## src/rtl/vec_magnitude_isqrt.sv

```systemverilog
// 2-D vector magnitude: floor(sqrt(x*x + y*y)) using an exact bit-serial integer square root.
// Valid/ready handshake on both sides; one operand pair in flight at a time.
module vec_magnitude_isqrt #(
  parameter int W = 8
) (
  input  logic         clk,
  input  logic         rst_n,
  input  logic         ena,
  input  logic [W-1:0] in_x,
  input  logic [W-1:0] in_y,
  input  logic         in_valid,
  output logic         in_ready,
  output logic [W:0]   mag,
  output logic         exact,
  output logic         out_valid,
  input  logic         out_ready
);

  localparam int SW = 2 * W + 1;  // sum / remainder width
  localparam int RW = 2 * W + 2;  // root and trial width, wide enough for root + bit
  localparam int CW = $clog2(W + 1);

  typedef enum logic [1:0] {
    IDLE,
    LOAD,
    SQRT,
    DONE
  } state_t;

  state_t        state_q;
  logic [W-1:0]  x_q;
  logic [W-1:0]  y_q;
  logic [SW-1:0] rem_q;
  logic [SW-1:0] rem_d;
  logic [RW-1:0] root_q;
  logic [RW-1:0] root_d;
  logic [RW-1:0] bit_q;
  logic [RW-1:0] trial;
  logic [CW-1:0] cnt_q;
  logic [W:0]    mag_q;
  logic          exact_q;
  logic          out_valid_q;

  logic [2*W-1:0] sq_x;
  logic [2*W-1:0] sq_y;
  logic [SW-1:0]  sum;

  // Squares are formed at full width so x = y = 2^W-1 cannot wrap.
  assign sq_x  = {{W{1'b0}}, x_q} * {{W{1'b0}}, x_q};
  assign sq_y  = {{W{1'b0}}, y_q} * {{W{1'b0}}, y_q};
  assign sum   = {1'b0, sq_x} + {1'b0, sq_y};
  assign trial = root_q + bit_q;

  // One restoring square-root step; the FSM decides whether to commit it.
  // NOTE: every output of a combinational block gets a default first, so no path leaves it unassigned and no latch is inferred.
  always_comb begin
    rem_d  = rem_q;
    root_d = root_q >> 1;
    if ({1'b0, rem_q} >= trial) begin
      rem_d  = rem_q - trial[SW-1:0];
      root_d = (root_q >> 1) + bit_q;
    end
  end

  // NOTE: state is updated with non-blocking assignments so every register samples pre-edge values, matching the hardware.
  always_ff @(posedge clk or negedge rst_n) begin
    if (!rst_n) begin
      state_q     <= IDLE;
      x_q         <= '0;
      y_q         <= '0;
      rem_q       <= '0;
      root_q      <= '0;
      bit_q       <= '0;
      cnt_q       <= '0;
      mag_q       <= '0;
      exact_q     <= 1'b0;
      out_valid_q <= 1'b0;
    end else begin
      case (state_q)
        IDLE: begin
          if (ena && in_valid) begin
            x_q     <= in_x;
            y_q     <= in_y;
            state_q <= LOAD;
          end
        end
        LOAD: begin
          if (ena) begin
            rem_q   <= sum;
            root_q  <= '0;
            bit_q   <= {{(RW - SW){1'b0}}, 1'b1, {(2 * W){1'b0}}};
            cnt_q   <= CW'(W);
            state_q <= SQRT;
          end
        end
        SQRT: begin
          if (ena) begin
            rem_q  <= rem_d;
            root_q <= root_d;
            bit_q  <= bit_q >> 2;
            if (cnt_q == '0) begin
              mag_q       <= root_d[W:0];
              exact_q     <= (rem_d == '0);
              out_valid_q <= 1'b1;
              state_q     <= DONE;
            end else begin
              cnt_q <= cnt_q - CW'(1);
            end
          end
        end
        DONE: begin
          // Result hand-off is independent of ena so a stalled core never blocks the consumer.
          if (out_ready) begin
            out_valid_q <= 1'b0;
            state_q     <= IDLE;
          end
        end
        default: state_q <= IDLE;
      endcase
    end
  end

  assign in_ready  = ena && (state_q == IDLE);
  assign mag       = mag_q;
  assign exact     = exact_q;
  assign out_valid = out_valid_q;

endmodule

```

## config.mk

```make
export PLATFORM = asap7
export DESIGN_NAME = vec_magnitude_isqrt
export DESIGN_NICKNAME = d
export VERILOG_FILES = /design/src/rtl/vec_magnitude_isqrt.sv
export SDC_FILE = /design/constraint.sdc
export NUM_CORES = 1
export LEC_CHECK = 0
export BUFFER_PORTS_ARGS = -buffer_cell BUFx4_ASAP7_75t_R
export CAP_MARGIN = 20
export CORE_AREA = 1 1 17.3 25.6
export CORNER = TC
export DETAILED_ROUTE_END_ITERATION = 8
export DIE_AREA = 0 0 18.3 26.6
export HOLD_SLACK_MARGIN = 15.0
export PLACE_DENSITY_LB_ADDON = 0.1
export SYNTH_ARGS = -nofsm -noshare
export SYNTH_HDL_FRONTEND = slang
export SYNTH_SLANG_ARGS = --single-unit
export TNS_END_PERCENT = 50
```

## constraint.sdc

```tcl
# times in ps, capacitances in fF
create_clock -name clk -period 910 [get_ports clk]
set_input_delay 91 -clock clk [delete_from_list [all_inputs] [get_ports clk]]
set_output_delay 91 -clock clk [all_outputs]
set_load 1 [all_outputs]
```

=== Word-level counts from Yosys, hierarchy flattened ===
Cells that the tools add are included.

* Reduce and logical (&&, ||, !) cells: 13
* Equal/unequal tests: 9
* Muxes and demuxes: 25
* Multipliers: 2
* $add $sub $neg: 5
* $lt $le $gt $ge: 1

{| class="wikitable"
|+ Operator list
! operator !! count
|-
| 2-to-1 mux 18 bit || 5
|-
| one-hot mux 18 bit (2 select lines) || 2
|-
| 2-to-1 mux 17 bit || 3
|-
| one-hot mux 17 bit (2 select lines) || 1
|-
| multiplier 8 x 8 -> 16 bit || 2
|-
| adder 17 x 18 -> 18 bit || 1
|-
| adder 18 bit || 1
|-
| >= comparator 17 x 18 -> 1 bit || 1
|-
| adder 16 x 16 -> 17 bit || 1
|-
| zero test 17 bit || 1
|-
| subtractor 17 bit || 1
|-
| 2-to-1 mux 4 bit || 3
|-
| != test 2 bit (second input constant) || 6
|-
| 2-to-1 mux 2 bit || 5
|-
| one-hot mux 2 bit (4 select lines) || 1
|-
| one-hot mux 4 bit (2 select lines) || 1
|-
| AND reduction 4 bit || 2
|-
| AND reduction 3 bit || 2
|-
| AND reduction 5 bit || 1
|-
| equality test 2 bit (second input constant) || 2
|-
| zero test 4 bit || 1
|-
| nonzero test 2 bit || 2
|-
| subtractor 4 x 1 -> 4 bit (second input constant) || 1
|-
| 2-to-1 mux 1 bit || 3
|-
| other kinds (5) || 6
|}

* Input port bits: 21
* Output and inout bits: 12
* Word-level logic and storage cells: 65
* Bits in registers: 86

=== Logic depth before layout (Yosys ltp) ===
Gate-level depths: netlist of run 1.

* Word-level depth: 5
* Depth in mapped cells: 27

=== Least setup slack after synthesis of run 1 ===
Ideal clock, no wire load.

* Path type: register -> register
* From: register y_q[1]
* To: register rem_q[15]
* Clock period less this slack: 918.7 ps
* Arrival: 890.8 ps
* Stages on the path, launching flop included: 26
* Library setup time: 27.9 ps
* Setup slack: -8.7 ps
* Data required time: 882.1 ps
* Cell sequence: DFFASRHQNx1 > BUFx2 > OR2x2 > BUFx2 > FAx1 > FAx1 > INVx1 > FAx1 > INVx1 > FAx1 > INVx1 > FAx1 > INVx1 > FAx1 > MAJx2 > MAJx2 > MAJx2 > MAJx2 > MAJx2 > OA21x2 > OA21x2 > OA22x2 > XNOR2x2 > AND2x2 > AO221x1 > OAI21x1

* Cells in the longest elaborated chain, start to end: 4

{| class="wikitable"
|+ Ends and longest elaborated chain
! item !! line !! RTL
|-
| start, declared || 32 || <nowiki>logic [W-1:0] y_q;</nowiki>
|-
| start signal, assigned || 83 || <nowiki>y_q <= in_y;</nowiki>
|-
| multiplier 8 x 8 -> 16 bit || 50 || <nowiki>assign sq_y = {{W{1'b0}}, y_q} * {{W{1'b0}}, y_q};</nowiki>
|-
| adder 16 x 16 -> 17 bit || 51 || <nowiki>assign sum = {1'b0, sq_x} + {1'b0, sq_y};</nowiki>
|-
| 2-to-1 mux 17 bit || 88 || <nowiki>if (ena) begin</nowiki>
|-
| one-hot mux 17 bit (2 select lines) || 79 || <nowiki>case (state_q)</nowiki>
|-
| end signal, assigned || 89 || <nowiki>rem_q <= sum;</nowiki>
|-
| end signal, assigned || 98 || <nowiki>rem_q <= rem_d;</nowiki>
|-
| end, declared || 33 || <nowiki>logic [SW-1:0] rem_q;</nowiki>
|}

No other way between the ends. The select of a mux whose other input is x is not followed.
A chain may end at the register's enable or synchronous reset.

=== Worst setup path after layout of run 1 ===
* From: register x_q[5]
* To: register rem_q[15]

* Cells in the longest elaborated chain, start to end: 4

{| class="wikitable"
|+ Ends and longest elaborated chain
! item !! line !! RTL
|-
| start, declared || 31 || <nowiki>logic [W-1:0] x_q;</nowiki>
|-
| start signal, assigned || 82 || <nowiki>x_q <= in_x;</nowiki>
|-
| multiplier 8 x 8 -> 16 bit || 49 || <nowiki>assign sq_x = {{W{1'b0}}, x_q} * {{W{1'b0}}, x_q};</nowiki>
|-
| adder 16 x 16 -> 17 bit || 51 ||
|-
| 2-to-1 mux 17 bit || 88 ||
|-
| one-hot mux 17 bit (2 select lines) || 79 ||
|}

No other way between the ends. The select of a mux whose other input is x is not followed.

==> reports/results.ini, run 1 <==
[outcome]
status=finished, final reports clean

[placed_design]
postPlaceCellArea_um2=146
place.gp.congestion=0.545
portBuffers=32
dp_hpwl_mm=2.42

[clock_network]
cts_tree=done
clock_path_buffers=2
cts_sinks=77
holdBufCountCts=0
numCtsBuffers=9
htreeDepth=3
root_buffer=BUFx8
clkTransAtPathRegs_ps=21
clkLatencyLatePin_ps=59

[finish]
num-nets-final=1272
layout_commonest_cell=INVx1
final_area_um2=149
final_cell_mix=INVx1, XNOR2x2, NOR2x1
layout-area-overhead-vs-synth_pct=8.67
layout-drive-gt1-share_pct=34.1
diodes=0
nFillCells=2048

[setup_path]
cp_slowest_stage_delay_ps=76
cp-end-kind=register
path_depth=25
required_ps=947
worstSetupPathType=register to register
arrival_ps=942
r2r_cells=25
cp_num_buf_inv=3
path_delay_family=adder cells
cp_slowest_cell=FAx1
startpoint=x_q[5]
r2r_start=x_q[5]
worstSetupStartpointType=register
path_max_fanout=4

[logic_synthesis]
ys_warn_count=1
ys_async_sr_fraction_pct=100
synthesis.instances=1091
ys_seq_elements=77
synth-main-ff-cell=DFFASRHQNx1
ys_types=48
synth_area_um2=137
yosysSeqAreaShare_pct=21.3
synth_area_per_cell_um2=0.126

[run]
drv_cap=0

[die]
core_um2=395
die_h_um=26.6
num_rows=90
io_pins=33
dieArea_um2=487
die_w_um=18.3
floorplan.initialDensity_pct=34.7

[sta]
tightest_slew_ps=216
timing.fmax_mhz=1110
slew_headroom_pct=32.6
setup_viol=0
hold_viol=0
period_share_pct=99.4
fin_worst_skew_ps=4.54
rsz0062_at_grt=yes
min_period_ps=904
maxSlewViolCount=0

[drt]
drt_iter0_markers=237
wl_m2_mm=1.07
dr_wl_m3_mm=1.84
ant_nets=0
vias=9329
wirelength_mm=3.04
wl_per_cell_um=2.23
drc=0
viasPerCell=6.84
m4_wirelength_um=91
dr.pass1.iters=6

[global_routing]
grt-ovfl-total=0
grt_pass1_wl_mm=4.80
track_usage_pct=7.76
grt_pass1_vias=9074
grt_start_max_net_pins=50

[hold_path]
holdCritPathClass=input port to asynchronous set/reset pin

==> worst register-to-register path: stages, from the launching register on <==
cell and delay, ps:
DFFASRHQNx1 68, NOR2x2 18, XNOR2x2 34, XNOR2x2 39, FAx1 62, FAx1 76, FAx1 52, INVx1 20
FAx1 39, INVx1 19, FAx1 54, INVx1 20, FAx1 25, MAJx2 35, MAJx2 31, MAJx2 30
MAJx2 31, MAJx2 30, MAJx2 35, OA21x2 26, OA21x2 23, OA22x2 26, XNOR2x2 27, AND2x2 18
AO221x1 33, OAI21x1 10
==> cell usage after synthesis, types with 6 or more instances <==
master	n	area, µm²
AND2x2	40	3.50
OR4x1	13	1.33
XOR2x2	21	3.37
NAND2x1	46	4.02
BUFx2	57	4.16
OA21x2	52	5.31
XNOR2x2	80	12.8
INVx1	170	7.44
NOR2x1	81	7.09
AND4x1	10	1.02
OAI22x1	15	2.19
DFFASRHQNx1	77	29.2
OA22x2	6	0.875
AO21x1	65	5.69
AOI22x1	6	0.875
OR2x2	33	2.89
AOI21x1	12	1.40
FAx1	73	14.9
BUFx3	7	0.612
OR3x1	38	3.32
OAI21x1	18	2.10
OA211x2	22	2.57
AND3x1	25	2.19
OA31x2	7	1.53
MAJx2	33	4.33
AO221x1	9	1.31
AO32x1	19	2.22
==> cells by family after synthesis <==
| logic type | Yosys count | synth area share [%] |
|---|---|---|
| compound gates | 254 | 21.9 |
| xor+xnor | 106 | 12.5 |
| fa+ha+maj | 106 | 14.0 |
| buf+inv | 244 | 10.0 |
| flops | 77 | 21.3 |
| other cells | 1 | 0.0319 |
| simple gates | 303 | 20.2 |
==> through the flow <==
step	utilization, %	setup TNS [ps]	cells	worst slack, ps	hold WS (ps)
finish	37.7	0	1363	5.79	39.0
global route	37.7	-30.2	1363	-30.2	37.3
CTS	37.7	0	1363	0.199	38.4
detailed placement	37.0	-14.8	1343	-14.8	61.5
global placement	37.0	-5.91	1343	-5.91	60.8
floorplan	-	0	1167	2.24	57.5
==> registers in the layout (all words and copies together) (netlist names) <==
| signal | count |
|---|---|
| mag | 9 |
| root_q | 18 |
| rem_q | 17 |
| exact | 1 |
| out_valid | 1 |
| cnt_q | 4 |
| state_q | 2 |
| bit_q | 9 |
| y_q | 8 |
| x_q | 8 |
==> layout make-up <==
| class | count | area, µm² | area share (%) |
|---|---|---|---|
| timing repair buffer | 73 | 7.03 | 4.72 |
| inverter | 171 | 7.49 | 5.04 |
| tie | 77 | 3.37 | 2.26 |
| tap | 180 | 5.25 | 3.53 |
| multi-input combinational | 769 | 94.0 | 63.2 |
| sequential | 77 | 29.2 | 19.6 |
| clock inverter | 5 | 0.510 | 0.343 |
| clock buffer | 11 | 1.95 | 1.31 |
==> final timing paths <==
kind / endpoint / slack, ps
worst max-delay path: rem_q[15] / 6
max in group asynchronous: state_q[1] / 749
worst min-delay path: mag[3] / 39
worst min register to register: rem_q[2] / 60
worst max register to register: rem_q[15] / 6
min in group clk: x_q[0] / 58
==> repair_timing <==
item / CTS / global route
setup buffers: 4 / 0
pin swaps: 14 / 0
endpoints found under the setup margin: 1 / 1
gates resized for setup: 0 / 0
==> routing by layer <==
layer	track usage [%]	part of all wire, %	vias up
M7	0	0	-
M1	-	-	3543
M2	14.9	35	5539
M6	0	0	0
M4	1.31	3.0	24
M3	19.2	61	223
M5	1.58	1.4	0
Power of run 1 is not shown: default switching activity piles up to over one toggle a cycle in this logic, so the estimate is an artifact.
==> run 2, diff against run 1 <==
--- a/config.mk
+++ b/config.mk
@@ -5,12 +5,13 @@
 export SDC_FILE = /design/constraint.sdc
 export NUM_CORES = 1
 export LEC_CHECK = 0
+export ABC_AREA = 1
 export BUFFER_PORTS_ARGS = -buffer_cell BUFx4_ASAP7_75t_R
 export CAP_MARGIN = 20
-export CORE_AREA = 1 1 17.3 25.6
+export CORE_AREA = 1 1 16.8 24.8
 export CORNER = TC
 export DETAILED_ROUTE_END_ITERATION = 8
-export DIE_AREA = 0 0 18.3 26.6
+export DIE_AREA = 0 0 17.8 25.8
 export HOLD_SLACK_MARGIN = 15.0
 export PLACE_DENSITY_LB_ADDON = 0.1
 export SYNTH_ARGS = -nofsm -noshare
==> reports/results.ini, run 2 <==
[logic_synthesis]
yosysSeqAreaShare_pct=22.7
yosysMostFrequentCell=INVx1
synth_area_leaders=DFFASRHQNx1, FAx1, XOR2x2
ys_warn_count=1
synth_top_area_cell=DFFASRHQNx1
synthesis.instances=1066
ys_top_cells_by_count=INVx1, NOR2x1, NAND2x1
ys_seq_elements=77
synth-main-ff-cell=DFFASRHQNx1
ys_types=36
ys_async_sr_fraction_pct=100
synth_area_um2=129
synth_top_area_share_pct=22.7
synth_area_per_cell_um2=0.121

[setup_path]
cp_slowest_stage_delay_ps=94
reg2reg_to=rem_q[16]
cp-end-kind=register
r2r_start=x_q[2]
cp_num_buf_inv=5
r2r_cells=24
required_ps=947
worstSetupPathType=register to register
startpoint=x_q[2]
arrival_ps=888
cp_common_cell=FAx1
path_max_fanout=8
path_depth=24
path_delay_family=adder cells
cp_slowest_cell=DFFASRHQNx1
worstSetupStartpointType=register
reg2reg_slack_ps=59
endpoint=rem_q[16]
crit_chain=NOR2x1, XOR2x2, XOR2x2, FAx1, FAx1, FAx1, INVx1, FAx1, INVx1, FAx1, INVx1, FAx1, INVx1, FAx1, INVx1, AND3x1, OR3x1, AND2x2, AO32x1, AO21x1, OA21x2, AOI211x1, AO21x1, OAI22x1

[finish]
reg_top3=root_q: 18 flops, rem_q: 17 flops
largest_reg_flops=18
largest-register=root_q
layoutNonFillerInstCount=1341
num-nets-final=1256
layout-drive-gt1-share_pct=20.9
layout-area-overhead-vs-synth_pct=9.72
final_cell_mix=INVx1, NOR2x1, NAND2x1
layout_commonest_cell=INVx1
diodes=0

[clock_network]
numCtsBuffers=9
cts_setup_buffers=0
clock_path_buffers=2
clkLatencyLatePin_ps=59
cts_tree=done
ctsResizeCount=0
root_buffer=BUFx8
cts_sinks=77
htreeDepth=3
clkTransAtPathRegs_ps=20
holdBufCountCts=0

[die]
floorplan.initialDensity_pct=34.7
io_pins=33
num_rows=87
dieArea_um2=459
die_h_um=25.8
core_um2=370
die_w_um=17.8

[run]
drv_cap=0

[sta]
setup_tns_ps=0
slew_headroom_pct=29.6
rsz0062_at_grt=no
hold_viol=0
timing.fmax_mhz=1170
period_share_pct=93.6
fin_worst_skew_ps=4.87
setup_viol=0
tightest_slew_ps=225
min_period_ps=851
maxSlewViolCount=0

[placed_design]
dp_hpwl_mm=2.25
place.gp.congestion=0.549
portBuffers=32
placed_cells=1325

[drt]
ant_nets=0
drt_iter0_markers=209
wl_per_cell_um=2.00
vias=8522
drc=0
wirelength_mm=2.69
dr.pass1.iters=3
viasPerCell=6.35

[global_routing]
grt-ovfl-total=0
m2_usage_pct=14.0
track_usage_pct=7.34
gr-usage-m3_pct=18.1
grt_pass1_vias=8321
m4_usage_pct=1.39
grt_start_max_net_pins=42
top_usage_layer=M3
grt_pass1_wl_mm=4.28

[hold_path]
holdCritPathClass=input port to asynchronous set/reset pin

[outcome]
status=finished, final reports clean

==> run 2: cell types whose count changed after synthesis, moves of 30 or more <==
cell	delta
INVx1	+38
NAND2x1	+44
NOR2x1	+30
OA21x2	-35
OAI21x1	+41
XNOR2x2	-62
XOR2x2	+51
==> run 2: worst min path at each step <==
| stage | startpoint | to | cells after the start |
|---|---|---|---|
| 3_5_place_dp | cnt_q[3] | cnt_q[3] | 1 |
| 2_1_floorplan | cnt_q[3] | cnt_q[3] | 1 |
| 5_1_grt | rst_n | x_q[3] | 1 |
| 4_1_cts | rst_n | x_q[3] | 1 |
| 6_report | rst_n | x_q[3] | 1 |
| 3_3_place_gp | cnt_q[3] | cnt_q[3] | 1 |
==> run 2: cell type report <==
| type | count | area (µm²) |
|---|---|---|
| Tap cell | 174 | 5.07 |
| Clock buffer | 10 | 1.78 |
| Inverter | 212 | 9.33 |
| Clock inverter | 6 | 1.08 |
| Sequential cell | 77 | 29.2 |
| Fill cell | 1981 | 229 |
| Timing Repair Buffer | 59 | 5.63 |
| Multi-Input combinational cell | 726 | 85.7 |
| Tie cell | 77 | 3.37 |
==> run 2: metal layers <==
metal  share of wire [%]  vias to the layer above  routed length [µm]
M1                     -                     3302                   -
M2                    35                     5003                 945
M3                    60                      192                1610
M4                   3.3                       25                  88
M5                   1.4                        0                  37
M6                     0                        0                   0
M7                     0                        -                   0
==> run 2: cells by family (layout without fill, tap and decap cells) <==
logic type,after synthesis,in the layout,synth area share [%]
compound gates,253,253,21.4
simple gates,304,304,21.9
fa+ha+maj,79,79,12.2
other cells,1,77,0.0340
flops,77,77,22.7
buf+inv,262,287,10.7
xor+xnor,90,90,11.2
==> run 2: metrics by stage <==
step | hold slack, ps | cell area [µm²] | util, % | setup WS [ps]
after detailed placement | 57.5 | 138 | 37.3 | 52.6
after global placement | 58.0 | 138 | 37.3 | 65.0
after CTS | 45.2 | 141 | 38.1 | 49.8
after global routing | 46.1 | 141 | 38.1 | 13.6
final | 46.6 | 141 | 38.1 | 58.6
after floorplan | 55.1 | 132 | - | 68.3
Power of run 2 is left out for the same reason.
==> run 3, diff against run 2 <==
--- a/config.mk
+++ b/config.mk
@@ -8,8 +8,11 @@
 export ABC_AREA = 1
 export BUFFER_PORTS_ARGS = -buffer_cell BUFx4_ASAP7_75t_R
 export CAP_MARGIN = 20
+export CELL_PAD_IN_SITES_DETAIL_PLACEMENT = 2
+export CELL_PAD_IN_SITES_GLOBAL_PLACEMENT = 2
 export CORE_AREA = 1 1 16.8 24.8
 export CORNER = TC
+export CTS_BUF_LIST = BUFx16f_ASAP7_75t_R
 export DETAILED_ROUTE_END_ITERATION = 8
 export DIE_AREA = 0 0 17.8 25.8
 export HOLD_SLACK_MARGIN = 15.0
==> reports/results.ini, run 3 (synthesized netlist as in run 2, its figures left out) <==
[die]
core_um2=370
num_rows=87
floorplan.initialDensity_pct=34.7
io_pins=33
dieArea_um2=459
die_h_um=25.8
die_w_um=17.8

[drt]
wl_per_cell_um=2.21
wirelength_mm=2.95
drc=0
ant_nets=0
viasPerCell=6.34
drt_iter0_markers=137
vias=8466
dr.pass1.iters=3

[global_routing]
grt_pass1_vias=8849
grt_start_max_net_pins=78
grt_pass1_wl_mm=4.68
grt-ovfl-total=0
track_usage_pct=8.08

[clock_network]
holdBufCountCts=0
root_buffer=BUFx16f
clkTransAtPathRegs_ps=14
clock_path_buffers=2
htreeDepth=3
ctsResizeCount=0
clkLatencyLatePin_ps=51
cts_tree=done
cts_sinks=77
numCtsBuffers=9

[hold_path]
hp-start=cnt_q[3]
holdCritPathClass=register to register

[sta]
setup_tns_ps=0
min_period_ps=865
period_share_pct=95.1
timing.fmax_mhz=1160
rsz0062_at_grt=yes
tightest_slew_ps=215
maxSlewViolCount=0
hold_viol=0
fin_worst_skew_ps=5.43
slew_headroom_pct=32.7
setup_viol=0

[outcome]
status=finished, final reports clean

[placed_design]
dp_hpwl_mm=2.47
placed_cells=1320
place.gp.congestion=0.547
portBuffers=32

[finish]
nFillCells=2333
num-nets-final=1252
final_cell_mix=INVx1, NOR2x1, NAND2x1
largest_reg_flops=18
layout_commonest_cell=INVx1
layout-area-overhead-vs-synth_pct=10.1
layout-drive-gt1-share_pct=20.6
reg_top3=root_q: 18 flops, rem_q: 17 flops
largest-register=root_q
diodes=0
layoutNonFillerInstCount=1336

[setup_path]
reg2reg_slack_ps=45
r2r_start=x_q[5]
cp_slowest_stage_delay_ps=87
crit_chain=NOR2x1, XOR2x2, XOR2x2, FAx1, FAx1, FAx1, INVx1, FAx1, INVx1, FAx1, INVx1, FAx1, INVx1, FAx1, INVx1, AND3x1, OR3x1, AND2x2, AO32x1, AO21x1, OA21x2, AOI211x1, AO21x1, OAI22x1
arrival_ps=886
required_ps=931
reg2reg_to=rem_q[16]
r2r_cells=24
path_max_fanout=7
endpoint=rem_q[16]
cp_slowest_cell=DFFASRHQNx1
cp_common_cell=FAx1
cp-end-kind=register
worstSetupStartpointType=register
worstSetupPathType=register to register
startpoint=x_q[5]

[run]
drv_cap=0

==> run 3: repair_timing <==
item / CTS / global route
setup buffers: 0 / 1
endpoints found under the hold margin: 0 / 0
setup endpoints to repair: 0 / 2
==> run 3: cell type report <==
type / instances / area [µm²] / area share [%]
Inverter: 212 / 9.33 / 6.59
Sequential cell: 77 / 29.2 / 20.6
Multi-Input combinational cell: 726 / 85.7 / 60.5
Timing Repair Buffer: 55 / 5.28 / 3.73
Clock inverter: 6 / 0.787 / 0.556
Clock buffer: 9 / 2.89 / 2.04
Tap cell: 174 / 5.07 / 3.58
Tie cell: 77 / 3.37 / 2.38
==> run 3: worst max-delay path: cells and delay by family (launching register included) <==
| family | cells | cell delay [ps] |
|---|---|---|
| AOI/OAI and AO/OA | 6 | 126 |
| xor gates and xnor gates | 2 | 74 |
| and+or+nand+nor | 4 | 108 |
| adders and majority gates | 7 | 337 |
| buffers and inverters | 5 | 101 |
| DFF | 1 | 87 |
==> run 3: routing by layer <==
layer	part of all wire, %	global-route usage (%)	routed length [µm]
M2	34	14.8	1020
M3	62	20.6	1830
M4	2.3	1.39	67
M5	1.5	1.52	43
M6	0	0	0
M7	0	0	0
==> run 3: worst min path at each step <==
| stage | endpoint | depth (start not counted) | slack (ps) |
|---|---|---|---|
| after global routing | cnt_q[3] | 1 | 59 |
| final | cnt_q[3] | 1 | 59 |
| after detailed placement | cnt_q[3] | 1 | 59 |
| after CTS | cnt_q[3] | 1 | 58 |
| after global placement | cnt_q[3] | 1 | 58 |
| after floorplan | cnt_q[3] | 1 | 55 |
==> run 3: through the flow <==
stage	setup slack, ps	util [%]	area (µm²)	hold slack, ps
after floorplan	68.3	-	132	55.1
after global placement	53.2	37.2	138	57.7
after detailed placement	38.5	37.2	138	58.7
after CTS	29.5	38.2	142	58.5
after global routing	-0.780	38.2	142	59.2
final	45.0	38.2	142	59.3
Power of run 3 is left out for the same reason.
